## config.mk

```make
export PLATFORM = ihp-sg13g2
export DESIGN_NAME = fetch_unit
export DESIGN_NICKNAME = d
export VERILOG_FILES = /design/src/rtl/rv_pkg.sv /design/src/rtl/fetch_fifo.sv /design/src/rtl/fetch_unit.sv
export SDC_FILE = /design/constraint.sdc
export NUM_CORES = 1
export LEC_CHECK = 0
export BUFFER_PORTS_ARGS = -buffer_cell sg13g2_buf_1
export CAP_MARGIN = 20
export CORE_MARGIN = 20
export CORE_UTILIZATION = 56
export DETAILED_ROUTE_END_ITERATION = 16
export HOLD_SLACK_MARGIN = 0.12
export PLACE_DENSITY = 0.82
export SETUP_SLACK_MARGIN = 0.3
export SLEW_MARGIN = 20
export SYNTH_ARGS = -nofsm -noshare
export SYNTH_HDL_FRONTEND = slang
export SYNTH_HIERARCHICAL = 1
export SYNTH_SLANG_ARGS = --single-unit
```

## constraint.sdc

```tcl
create_clock -name clk -period 2 [get_ports clk]
set_input_delay 0.1 -clock clk [delete_from_list [all_inputs] [get_ports clk]]
set_output_delay 0.1 -clock clk [all_outputs]
set_load 0.05 [all_outputs]
```

## src/rtl/rv_pkg.sv

```systemverilog
// Shared constants and types for the instruction fetch path.
// Holds the FIFO occupancy states and the {pc, inst} entry layout.
package rv_pkg;

  localparam int XLEN = 32;
  localparam logic [XLEN-1:0] NOP_INST   = 32'h0000_0013;
  localparam logic [XLEN-1:0] INST_BYTES = 32'd4;

  typedef enum logic [1:0] {
    FIFO_EMPTY = 2'd0,
    FIFO_ONE   = 2'd1,
    FIFO_FULL  = 2'd2
  } fifo_state_e;

  typedef struct packed {
    logic [XLEN-1:0] pc;
    logic [XLEN-1:0] inst;
  } fetch_entry_t;

endpackage

```

## src/rtl/fetch_fifo.sv

```systemverilog
// Two-entry fetch queue of {pc, inst}; slot 0 is always the head.
// Flush wins over push and pop; simultaneous push and pop keeps the occupancy.
module fetch_fifo
  import rv_pkg::*;
(
  input  logic         clk,
  input  logic         rst,
  input  logic         push,
  input  logic         pop,
  input  logic         flush,
  input  fetch_entry_t wr_entry,
  output logic [1:0]   count,
  output logic         head_valid,
  output fetch_entry_t head
);

  fifo_state_e  state, state_next;
  fetch_entry_t slot [2];
  logic         pop_ok, push_ok, wr_idx;

  assign pop_ok  = pop && (state != FIFO_EMPTY);
  assign push_ok = push && ((state != FIFO_FULL) || pop_ok);

  // NOTE: state registers use non-blocking assignments so every flop samples pre-edge values.
  always_ff @(posedge clk or posedge rst) begin
    if (rst) state <= FIFO_EMPTY;
    else     state <= state_next;
  end

  // NOTE: state_next gets its default first so no path through this block infers a latch.
  always_comb begin
    state_next = state;
    if (flush) begin
      state_next = FIFO_EMPTY;
    end else begin
      unique case (state)
        FIFO_EMPTY: if (push_ok) state_next = FIFO_ONE;
        FIFO_ONE: begin
          if (push_ok && !pop_ok)      state_next = FIFO_FULL;
          else if (pop_ok && !push_ok) state_next = FIFO_EMPTY;
        end
        FIFO_FULL: if (pop_ok && !push_ok) state_next = FIFO_ONE;
        default:   state_next = FIFO_EMPTY;
      endcase
    end
  end

  // New entry lands behind whatever survives this edge's pop.
  assign wr_idx = (state == FIFO_FULL) || ((state == FIFO_ONE) && !pop_ok);

  // NOTE: the data slots carry no reset; head_valid from the state register masks stale contents.
  always_ff @(posedge clk) begin
    if (!flush) begin
      if (pop_ok && (state == FIFO_FULL)) slot[0] <= slot[1];
      if (push_ok)                        slot[wr_idx] <= wr_entry;
    end
  end

  assign count      = state;
  assign head_valid = (state != FIFO_EMPTY);
  assign head       = slot[0];

endmodule

```

## src/rtl/fetch_unit.sv

```systemverilog
// Sequential instruction fetch with a 2-deep decoupling queue toward decode.
// Redirects flush the queue and reload the PC; misaligned targets set a sticky flag.
module fetch_unit
  import rv_pkg::*;
#(
  parameter logic [XLEN-1:0] RESET_PC = 32'h0000_0000
) (
  input  logic            clk,
  input  logic            rst,
  output logic [XLEN-1:0] im_addr,
  input  logic [XLEN-1:0] im_inst,
  input  logic            redirect_valid,
  input  logic [XLEN-1:0] redirect_pc,
  output logic            out_valid,
  input  logic            out_ready,
  output logic [XLEN-1:0] out_inst,
  output logic [XLEN-1:0] out_pc,
  output logic [XLEN-1:0] out_pc4,
  output logic            misalign_err
);

  logic [XLEN-1:0] pc;
  logic [1:0]      count;
  logic            head_valid;
  fetch_entry_t    head;
  logic            pop, push;

  assign im_addr = pc;
  assign pop     = out_valid && out_ready;
  assign push    = !redirect_valid && ((count < 2'd2) || pop);

  always_ff @(posedge clk or posedge rst) begin
    if (rst) begin
      pc           <= RESET_PC;
      misalign_err <= 1'b0;
    end else if (redirect_valid) begin
      pc <= {redirect_pc[XLEN-1:2], 2'b00};
      if (redirect_pc[1:0] != 2'b00) misalign_err <= 1'b1;
    end else if (push) begin
      pc <= pc + INST_BYTES;
    end
  end

  fetch_fifo u_fifo (
    .clk        (clk),
    .rst        (rst),
    .push       (push),
    .pop        (pop),
    .flush      (redirect_valid),
    .wr_entry   ('{pc: pc, inst: im_inst}),
    .count      (count),
    .head_valid (head_valid),
    .head       (head)
  );

  // An empty queue presents a NOP at PC 0 so decode never sees stale data.
  assign out_valid = head_valid;
  assign out_inst  = head_valid ? head.inst : NOP_INST;
  assign out_pc    = head_valid ? head.pc : '0;
  assign out_pc4   = head_valid ? head.pc + INST_BYTES : '0;

endmodule

```

==> results of run 1 <==
==> worst max-delay path, cell delays in order (launching register included) <==
cell,delay [ns]
dfrbpq_2,0.18
and4_2,0.21
and3_2,0.21
buf_8,0.11
nand4_1,0.17
nor3_2,0.14
a21o_1,0.12
buf_8,0.09
==> synth_stat cells, types with 8 or more instances <==
cell,number,share of area [%]
and2_1,72,4.1
and4_1,8,0.73
buf_1,31,1.4
buf_8,13,1.9
dfrbpq_1,161,49
inv_1,11,0.37
mux2_1,196,22
nand2_1,40,1.8
nand2b_1,8,0.45
nand3_1,16,0.91
nand4_1,24,1.6
nor2_1,32,1.5
nor3_1,12,0.68
nor4_1,10,0.68
o21ai_1,31,1.8
xnor2_1,21,1.9
xor2_1,27,2.5
==> stage by stage <==
step	hold slack, ns	instances	utilization (%)	total power, mW	area, µm²
5_1_grt	0.223	1278	78.3	14.1	21400
3_3_place_gp	0.262	1122	66.0	9.68	18100
4_1_cts	0.201	1254	76.8	13.4	21000
3_5_place_dp	0.261	1122	66.0	9.78	18100
6_report	0.220	1278	78.3	13.6	21400
2_1_floorplan	0.156	909	-	9.06	16900
==> flip-flops by register name, indices dropped and copies added, names as in the netlist <==
register,flops
u_fifo/slot,128
im_addr,30
u_fifo/count,2
misalign_err,1
==> power by group through the flow <==
stage | combinational (mW) | clock (mW) | sequential, mW
floorplan | 2.40 | 0 | 6.66
global placement | 2.89 | 0 | 6.79
detailed placement | 2.95 | 0 | 6.83
CTS | 3.18 | 3.45 | 6.79
global route | 3.62 | 3.59 | 6.88
finish | 3.38 | 3.43 | 6.76
==> layer usage <==
metal	wire (µm)	vias to the layer above	GRT usage (%)
Metal2	19100	3315	26.0
Metal3	14800	163	15.8
Metal5	27	-	0
Metal4	1090	3	0.341
Metal1	-	3704	-
==> cell usage in the layout, fill, tap and decap left out, types with 6 or more instances in the layout <==
cell           instances
nand2b_1               8
nor4_1                 7
nand2_1               39
a21o_1                 7
buf_4                 20
buf_16                16
o21ai_1               31
nand3_1               16
dlygate4sd3_1         68
nor2_2                 7
nor3_1                 7
xor2_1                27
buf_1                250
nor3_2                 6
mux2_1               196
nor2_1                27
dfrbpq_1             149
buf_2                 28
and2_1                72
inv_1                  9
nand4_1               24
tiehi                128
tielo                  6
xnor2_1               21
buf_8                 47
dfrbpq_2              12
==> repair_timing <==
item / CTS / global route
resized for setup: 67 / 50
setup buffers: 14 / 24
hold buffers: 68 / 0
endpoints found under the setup margin: 130 / 147
hold endpoints to repair: 101 / 0
pin swaps: 7 / 13
==> area by class of cell <==
type                    instances  area (µm²)  share of cell area [%]
multi-input cells             541        7190                    33.5
flip-flops and latches        161        7910                    36.9
clock buffers                  49        1500                    7.01
tie cells                     134         973                    4.53
repair buffers                380        3800                    17.7
inverters                      12        72.6                   0.338
clock inverters                 1        5.44                  0.0254
==> path summary, 6_finish.rpt <==
check                                             start  slack, ns                           end  depth (start not counted)
max                        u_fifo/slot[0][37]$_DFFE_PP_       0.29                   out_pc4[14]                          7
min                                           out_ready       0.22   u_fifo/count[0]$_DFFE_PP0P_                          7
max reg2reg                 u_fifo/count[0]$_DFFE_PP0P_       0.40  u_fifo/slot[0][13]$_DFFE_PP_                         10
min reg2reg                    misalign_err$_DFFE_PP0P_       0.31      misalign_err$_DFFE_PP0P_                          1
max in group asynchronous                           rst       0.97       im_addr[24]$_DFFE_PP0P_                          5
min in group asynchronous                           rst       0.38   u_fifo/count[0]$_DFFE_PP0P_                          3
==> logic make-up after synthesis <==
group | count (synthesis) | synth area share (%)
simple gates | 247 | 14.5
compound gates | 49 | 3.03
mux | 197 | 22.4
flops | 161 | 49.4
xor+xnor | 48 | 4.36
buf+inv | 73 | 6.28
other cells | 2 | 0.0909
==> metrics.csv, run 1 <==
metric,value,unit
status,"finished, violations left",
violations,fanout limit,
synthDistinctLibCells,40,
grt_usage,10.2,%
clkLatencyLatePin,0.37,ns
finalHoldViolCount,0,
place_congestion,0.562,
layout_setup_ws,0.286,ns
syn_to_final_growth,34.3,%
crit_type,reg2out,
start_kind,flop,
routed_via_density,5.62,
syn-cell-area,0.0160,mm²
sw_frac_of_total,25.1,%
power.internal,10.2,mW
relSlewSlack,86.3,%
die_w,209,µm
nets,1347,
end_kind,output port,
grt_pass1_vias,7121,
drc,0,
drive_gt1_share,12.6,%
post-place-ws,0.129,ns
wl_per_cell,27.4,µm
drv_slew,0,
avgSynthCellArea,20.6,µm²
cp.arrival,1.61,ns
setup_tns,0,ns
ioPinCount,198,
hold_path_class,in2reg,
grt_overflow_total,0,
synthCells,777,
tap_cells,0,
fin_crit,1.71,ns
fmax,583,MHz
drv_fanout,1,
die_y,209,µm
synth_seq_area_share,49.4,%
seqPwrFrac,49.8,%
die_area,0.0436,mm²
drt_first_iter_violations,382,
row_count,43,
ir_drop,9.43,mV
cts_sinks,161,
start_util,58.3,%
hpwl,25000,µm
power.leakage,561,nW
synth_seq_cells,161,
finClkSkew,0.00692,ns
grt_first_pass_wirelength,51400,µm
core,0.0274,mm²
critical_path_required,1.90,ns
rsz0062_at_grt,true,
tightest_slew,0.343,ns
route.vias.total,7185,
power_density,633,mW/mm²
numPortBuffers,195,
p_clk_share,25.3,%
cts_buffer_depth,3,
cts-root-buf,buf_8,
ant_nets,0,
cts_buffers,49,
maxCapViolations,0,
comb_power_share,24.9,%
setup_viol,0,
netSwitchingPower,3.41,mW
grt_max_degree,17,
htree_num_levels,5,
drt_pass1_iterations,4,
cts_tree,done,
yosys_warnings,4,
clkTransAtPathRegs,0.02,ns
period_share,85.7,%
drt_wl_total,35100,µm
n_antenna_cell,0,
fill_cells,1035,
ys.flop_type,dfrbpq_1,
antenna_found_initial,0,
crit_fanout,8,
Note: power is estimated with default switching activity, not from simulation.
==> inputs of run 2 (changes only) <==
--- a/config.mk
+++ b/config.mk
@@ -5,13 +5,14 @@
 export SDC_FILE = /design/constraint.sdc
 export NUM_CORES = 1
 export LEC_CHECK = 0
+export ABC_AREA = 1
 export BUFFER_PORTS_ARGS = -buffer_cell sg13g2_buf_1
 export CAP_MARGIN = 20
 export CORE_MARGIN = 20
-export CORE_UTILIZATION = 56
+export CORE_UTILIZATION = 57
 export DETAILED_ROUTE_END_ITERATION = 16
 export HOLD_SLACK_MARGIN = 0.12
-export PLACE_DENSITY = 0.82
+export PLACE_DENSITY = 0.83
 export SETUP_SLACK_MARGIN = 0.3
 export SLEW_MARGIN = 20
 export SYNTH_ARGS = -nofsm -noshare
==> run 2 against run 1 <==
The flow finishes with violations (fanout limit, setup timing). Design area up 12%. Cell count rose by 48%. Critical path depth up 11. Critical endpoint is now out_pc4[31]. Largest cell class unchanged.
==> metrics.csv, run 2 <==
metric,value,unit
row_count,45,
cp_common_cell,nor3_2,
die_y,213,µm
hpwl,28900,µm
n_antenna_cell,0,
tap_cells,0,
numPortBuffers,195,
grt_overflow_total,0,
drt_pass1_iterations,5,
hold_path_class,in2reg,
fill_cells,1141,
metal4WireLength,2760,µm
die_area,0.0456,mm²
drc,0,
routed_via_density,5.38,
nets,1956,
synth_area_leader_cell,dfrbpq_1,
start_kind,flop,
synthDistinctLibCells,31,
cts_buffer_depth,3,
crit_type,reg2out,
synth.most_common_cell,nand2_1,
status,"finished, violations left",
ant_nets,0,
relSlewSlack,84.7,%
layout_commonest_cell,nand2_1,
drv_fanout,1,
grt_usage,12.2,%
cts_buffers,49,
syn_to_final_growth,40.4,%
grt_pass1_vias,9729,
ys.flop_type,dfrbpq_1,
route.vias.total,10200,
synthTopCellsByCount,"nand2_1 (429), inv_1 (175), dfrbpq_1 (161), nand3_1 (92), o21ai_1 (91)",
final_cells,1888,
end_kind,output port,
antenna_found_initial,0,
synth_top_area_share,46.0,%
wl_per_cell,23.0,µm
finClkSkew,0.0204,ns
fin_crit,2.59,ns
rsz0062_at_grt,true,
layout_setup_ws,-0.590,ns
htree_num_levels,5,
period_share,130,%
regMostFlops,u_fifo/slot,
drt_wl_total,43300,µm
tightest_slew,0.384,ns
grt_max_degree,17,
metal2_length,23600,µm
wl_metal3,17000,µm
crit_chain,nand2_2 > nor3_2 > nand4_1 > nor3_2 > nand4_1 > buf_2 > nor3_2 > nand4_1 > nor3_2 > nand3_1 > nor3_2 > nand3_1 > buf_4 > nor3_2 > nand2_2 > nand2b_1 > nor2b_2 > buf_8,
largest_reg_flops,128,
cp.arrival,2.49,ns
synthCells,1249,
cts-root-buf,buf_8,
syn-cell-area,0.0171,mm²
slowest_stage,dfrbpq_2,
grt_first_pass_wirelength,64800,µm
clkLatencyLatePin,0.38,ns
fmax,386,MHz
core,0.0295,mm²
placedCellCount,1657,
crit_fanout,4,
die_w,213,µm
synth.area.top_cells,"dfrbpq_1 (46%), nand2_1 (18%), inv_1 (5.6%)",
power_density,596,mW/mm²
clkTransAtPathRegs,0.03,ns
cts_tree,done,
yosys_warnings,4,
finalHoldViolCount,0,
power.total,14.3,mW
power.leakage,544,nW
place_congestion,0.548,
drv_slew,0,
cpPeakStageDelay,0.18,ns
drt_first_iter_violations,819,
avgSynthCellArea,13.7,µm²
violations,"fanout limit, setup timing",
ioPinCount,198,
ir_drop,28.8,mV
synth_seq_area_share,46.0,%
setup_viol,31,
drive_gt1_share,18.7,%
mostFrequentLayoutCells,"nand2_1 (410), buf_1 (324), inv_1 (162)",
critical_path_required,1.90,ns
maxCapViolations,0,
start_util,58.2,%
cts_sinks,161,
synth_seq_cells,161,
==> run 2: cell types whose count changed after synthesis, moves of 10 or more <==
cell and delta:
xnor2_1 -14, nand3_1 +76, nand2_2 +63, inv_1 +164, xor2_1 -22, nor2_1 +13
nor4_1 -10, nand2_1 +389, nor3_1 +17, a22oi_1 +20, mux2_1 -196, o21ai_1 +60
and2_1 -71, nand4_1 -16
==> run 2: what timing repair did <==
action	in CTS	in global routing
gates resized for setup	107	96
setup endpoints to repair	161	191
hold buffers	66	0
setup buffers	85	29
pin swaps	22	26
hold endpoints to repair	103	0
==> run 2: path summary, 6_finish.rpt <==
check                                        startpoint                     endpoint  slack [ns]  cells past startpoint
min in group asynchronous                           rst  u_fifo/count[0]$_DFFE_PP0P_        0.34                      3
hold / removal                                out_ready  u_fifo/count[0]$_DFFE_PP0P_        0.20                      7
setup reg to reg                 im_addr[4]$_DFFE_PP0P_       im_addr[5]$_DFFE_PP0P_       -0.26                     26
hold reg to reg                misalign_err$_DFFE_PP0P_     misalign_err$_DFFE_PP0P_        0.28                      1
setup / recovery           u_fifo/slot[0][34]$_DFFE_PP_                  out_pc4[31]       -0.59                     18
max in group asynchronous                           rst      im_addr[28]$_DFFE_PP0P_        1.00                      5
==> run 2: critical path, delay by kind of cell, from the launching register on <==
kind	cells	cell delay, ns
simple gates	15	1.65
flops	1	0.18
buf+inv	3	0.31
==> run 2: through the flow <==
stage	setup slack [ns]	utilization [%]	setup TNS, ns	hold slack [ns]	cell area (µm²)
2_1_floorplan	-0.481	-	-4.91	0.204	18200
3_3_place_gp	-0.175	67.5	-0.590	0.272	19900
3_5_place_dp	-0.292	67.5	-1.14	0.275	19900
4_1_cts	-0.625	79.5	-5.87	0.149	23400
5_1_grt	-0.855	81.7	-14.54	0.216	24100
6_report	-0.590	81.7	-8.24	0.198	24100
==> run 2: power by group <==
part | total (mW) | internal (mW) | switching (mW)
Sequential | 6.82 | 6.17 | 0.645
Clock | 3.47 | 2.38 | 1.09
Combinational | 4.06 | 1.46 | 2.60
Total | 14.3 | 10.0 | 4.33
==> run 2: final cells by class <==
cell class | instances | area, µm² | area share (%)
timing repair buffer | 530 | 5310 | 22.0
multi-input combinational | 835 | 7350 | 30.5
clock buffer | 50 | 1510 | 6.27
inverter | 177 | 1030 | 4.28
sequential | 161 | 7900 | 32.8
clock inverter | 1 | 5.44 | 0.0226
tie | 134 | 973 | 4.04
==> run 2: logic make-up (layout without fill, tap and decap cells) <==
family | Yosys count | after routing | synth area share (%)
AO/OA/AOI/OAI | 124 | 124 | 6.79
buffers and inverters | 251 | 758 | 12.9
flip-flops | 161 | 161 | 46.0
AND/OR/NAND/NOR | 699 | 699 | 33.2
other | 2 | 134 | 0.0846
XOR/XNOR | 12 | 12 | 1.02
==> run 2: layer usage <==
layer,track usage (%),vias up,share of wire [%]
Metal1,-,5129,-
Metal2,32.7,4582,54
Metal5,0,-,0
Metal4,0.803,0,6.4
Metal3,17.2,443,39
==> inputs of run 3 (changes only) <==
--- a/config.mk
+++ b/config.mk
@@ -8,11 +8,15 @@
 export ABC_AREA = 1
 export BUFFER_PORTS_ARGS = -buffer_cell sg13g2_buf_1
 export CAP_MARGIN = 20
+export CELL_PAD_IN_SITES_DETAIL_PLACEMENT = 1
+export CELL_PAD_IN_SITES_GLOBAL_PLACEMENT = 1
 export CORE_MARGIN = 20
-export CORE_UTILIZATION = 57
+export CORE_UTILIZATION = 43
+export CTS_CLUSTER_DIAMETER = 150
 export DETAILED_ROUTE_END_ITERATION = 16
 export HOLD_SLACK_MARGIN = 0.12
-export PLACE_DENSITY = 0.83
+export PLACE_DENSITY_LB_ADDON = 0.1
+export RECOVER_POWER = 25
 export SETUP_SLACK_MARGIN = 0.3
 export SLEW_MARGIN = 20
 export SYNTH_ARGS = -nofsm -noshare
==> run 3 against run 2 <==
The flow still finishes with violations (fanout limit, setup timing). Combinational power rose by 8.6%. Sequential cell count did not move. Cell count rose by 2.5%. Via count rose by 1.4%. Highest routed layer is now Metal5. Largest cell class unchanged. Critical endpoint is now out_pc4[5].
==> metrics.csv, run 3 (synthesized netlist as in run 2, its figures left out) <==
metric,value,unit
drt_first_iter_violations,728,
relSlewSlack,89.2,%
period_share,154,%
finalHoldViolCount,0,
layout_setup_ws,-1.09,ns
core,0.0392,mm²
drt_wl_total,52300,µm
routed_via_density,5.32,
fin_util,63.7,%
crit_type,reg2out,
tightest_slew,0.272,ns
numPortBuffers,195,
power_density,592,mW/mm²
power.total,14.8,mW
nets,2002,
final_cells,1936,
final_area,0.0249,mm²
syn_to_final_growth,45.3,%
layout_commonest_cell,nand2_1,
die_area,0.0575,mm²
violations,"fanout limit, setup timing",
critPathLaunch,u_fifo/slot[0][35]$_DFFE_PP_,
worstSetupEndpoint,out_pc4[5],
ioPinCount,198,
tap_cells,0,
clkTransAtPathRegs,0.03,ns
path_delay_family,buffers and inverters,
reg2reg_depth,16,
mostFrequentLayoutCells,"nand2_1 (418), buf_1 (340), inv_1 (161)",
hold_ws,0.177,ns
die_y,240,µm
drc,0,
post-place-ws,-0.274,ns
clkLatencyLatePin,0.37,ns
hold_path_class,in2reg,
maxCapViolations,0,
drive_gt1_share,19.9,%
end_kind,output port,
fin_crit,3.09,ns
cts-root-buf,buf_8,
cts_sinks,161,
critical_path_required,1.90,ns
cp_common_cell,buf_1,
setup_viol,40,
place_area,0.0199,mm²
hpwl,32400,µm
grt_pass1_vias,10400,
wl_per_cell,27.0,µm
rsz0062_at_grt,true,
grt_first_pass_wirelength,72200,µm
fmax,324,MHz
route.vias.total,10300,
cp.depth,31,
finClkSkew,0.00810,ns
worst-path-buf-inv,27,
drv_fanout,1,
row_count,52,
rr_endpoint,im_addr[30]$_DFFE_PP0P_,
reg2reg_slack,-0.38,ns
grt_usage,10.7,%
place_congestion,0.547,
drv_slew,0,
ir_drop,18.5,mV
slowest_stage,dfrbpq_2,
grt_max_degree,17,
largest_reg_flops,128,
ant_nets,0,
start_util,43.8,%
power.leakage,853,nW
cpPeakStageDelay,0.19,ns
n_antenna_cell,0,
drt_pass1_iterations,5,
grt_overflow_total,0,
antenna_found_initial,0,
cts_tree,done,
regMostFlops,u_fifo/slot,
crit_fanout,2,
cp.arrival,2.99,ns
status,"finished, violations left",
reg2reg_from,im_addr[2]$_DFFE_PP0P_,
placedCellCount,1663,
fill_cells,2779,
die_w,240,µm
start_kind,flop,
cts_buffer_depth,3,
setup_tns,-24.54,ns
cts_buffers,49,
htree_num_levels,5,
-- run 3: cell types whose count changed in the layout (fill, tap and decap cells not counted), sizes merged --
cell / delta
buf: +48
-- run 3: area by class of cell --
| class | instances | area, µm² | share of cell area [%] |
|---|---|---|---|
| multi-input combinational | 835 | 7360 | 29.5 |
| clock inverter | 1 | 5.44 | 0.0218 |
| timing repair buffer | 576 | 6100 | 24.5 |
| sequential | 161 | 7900 | 31.7 |
| tie | 134 | 973 | 3.90 |
| clock buffer | 52 | 1530 | 6.12 |
| inverter | 177 | 1060 | 4.24 |
-- run 3: worst min path at each step --
stage / from / endpoint / slack, ns / cells past startpoint
2_1_floorplan: redirect_pc[5] / im_addr[5]$_DFFE_PP0P_ / 0.20 / 2
3_3_place_gp: misalign_err$_DFFE_PP0P_ / misalign_err$_DFFE_PP0P_ / 0.27 / 1
3_5_place_dp: redirect_pc[5] / im_addr[5]$_DFFE_PP0P_ / 0.28 / 3
4_1_cts: out_ready / im_addr[5]$_DFFE_PP0P_ / 0.15 / 6
5_1_grt: out_ready / im_addr[5]$_DFFE_PP0P_ / 0.19 / 6
6_report: out_ready / im_addr[5]$_DFFE_PP0P_ / 0.18 / 6
-- run 3: what timing repair did --
action	in CTS	in global routing
resized for setup	112	150
setup buffers	114	40
setup endpoints to repair	211	189
hold endpoints to repair	103	0
hold buffers	66	0
pin swaps	24	39
-- run 3: tightest hold or removal path: cells and delay by family --
kind                   cells  cell delay, ns
AND/OR/NAND/NOR            3            0.23
AO/OA/AOI/OAI              2            0.12
buffers and inverters      1            0.06
-- run 3: metal layers --
layer   part of all wire [%]  track usage [%]  routed length, µm  up-vias
Metal5                 0.027                0                 14        -
Metal4                   5.9             1.17               3090        2
Metal3                    38             15.4              20100      322
Metal2                    56             27.8              29100     4748
Metal1                     -                -                  -     5228
-- run 3: where the power goes --
part | internal (mW) | total [mW] | switching (mW)
combinational | 1.60 | 4.41 | 2.81
clock | 2.39 | 3.51 | 1.12
sequential | 6.17 | 6.84 | 0.673
total | 10.2 | 14.8 | 4.61
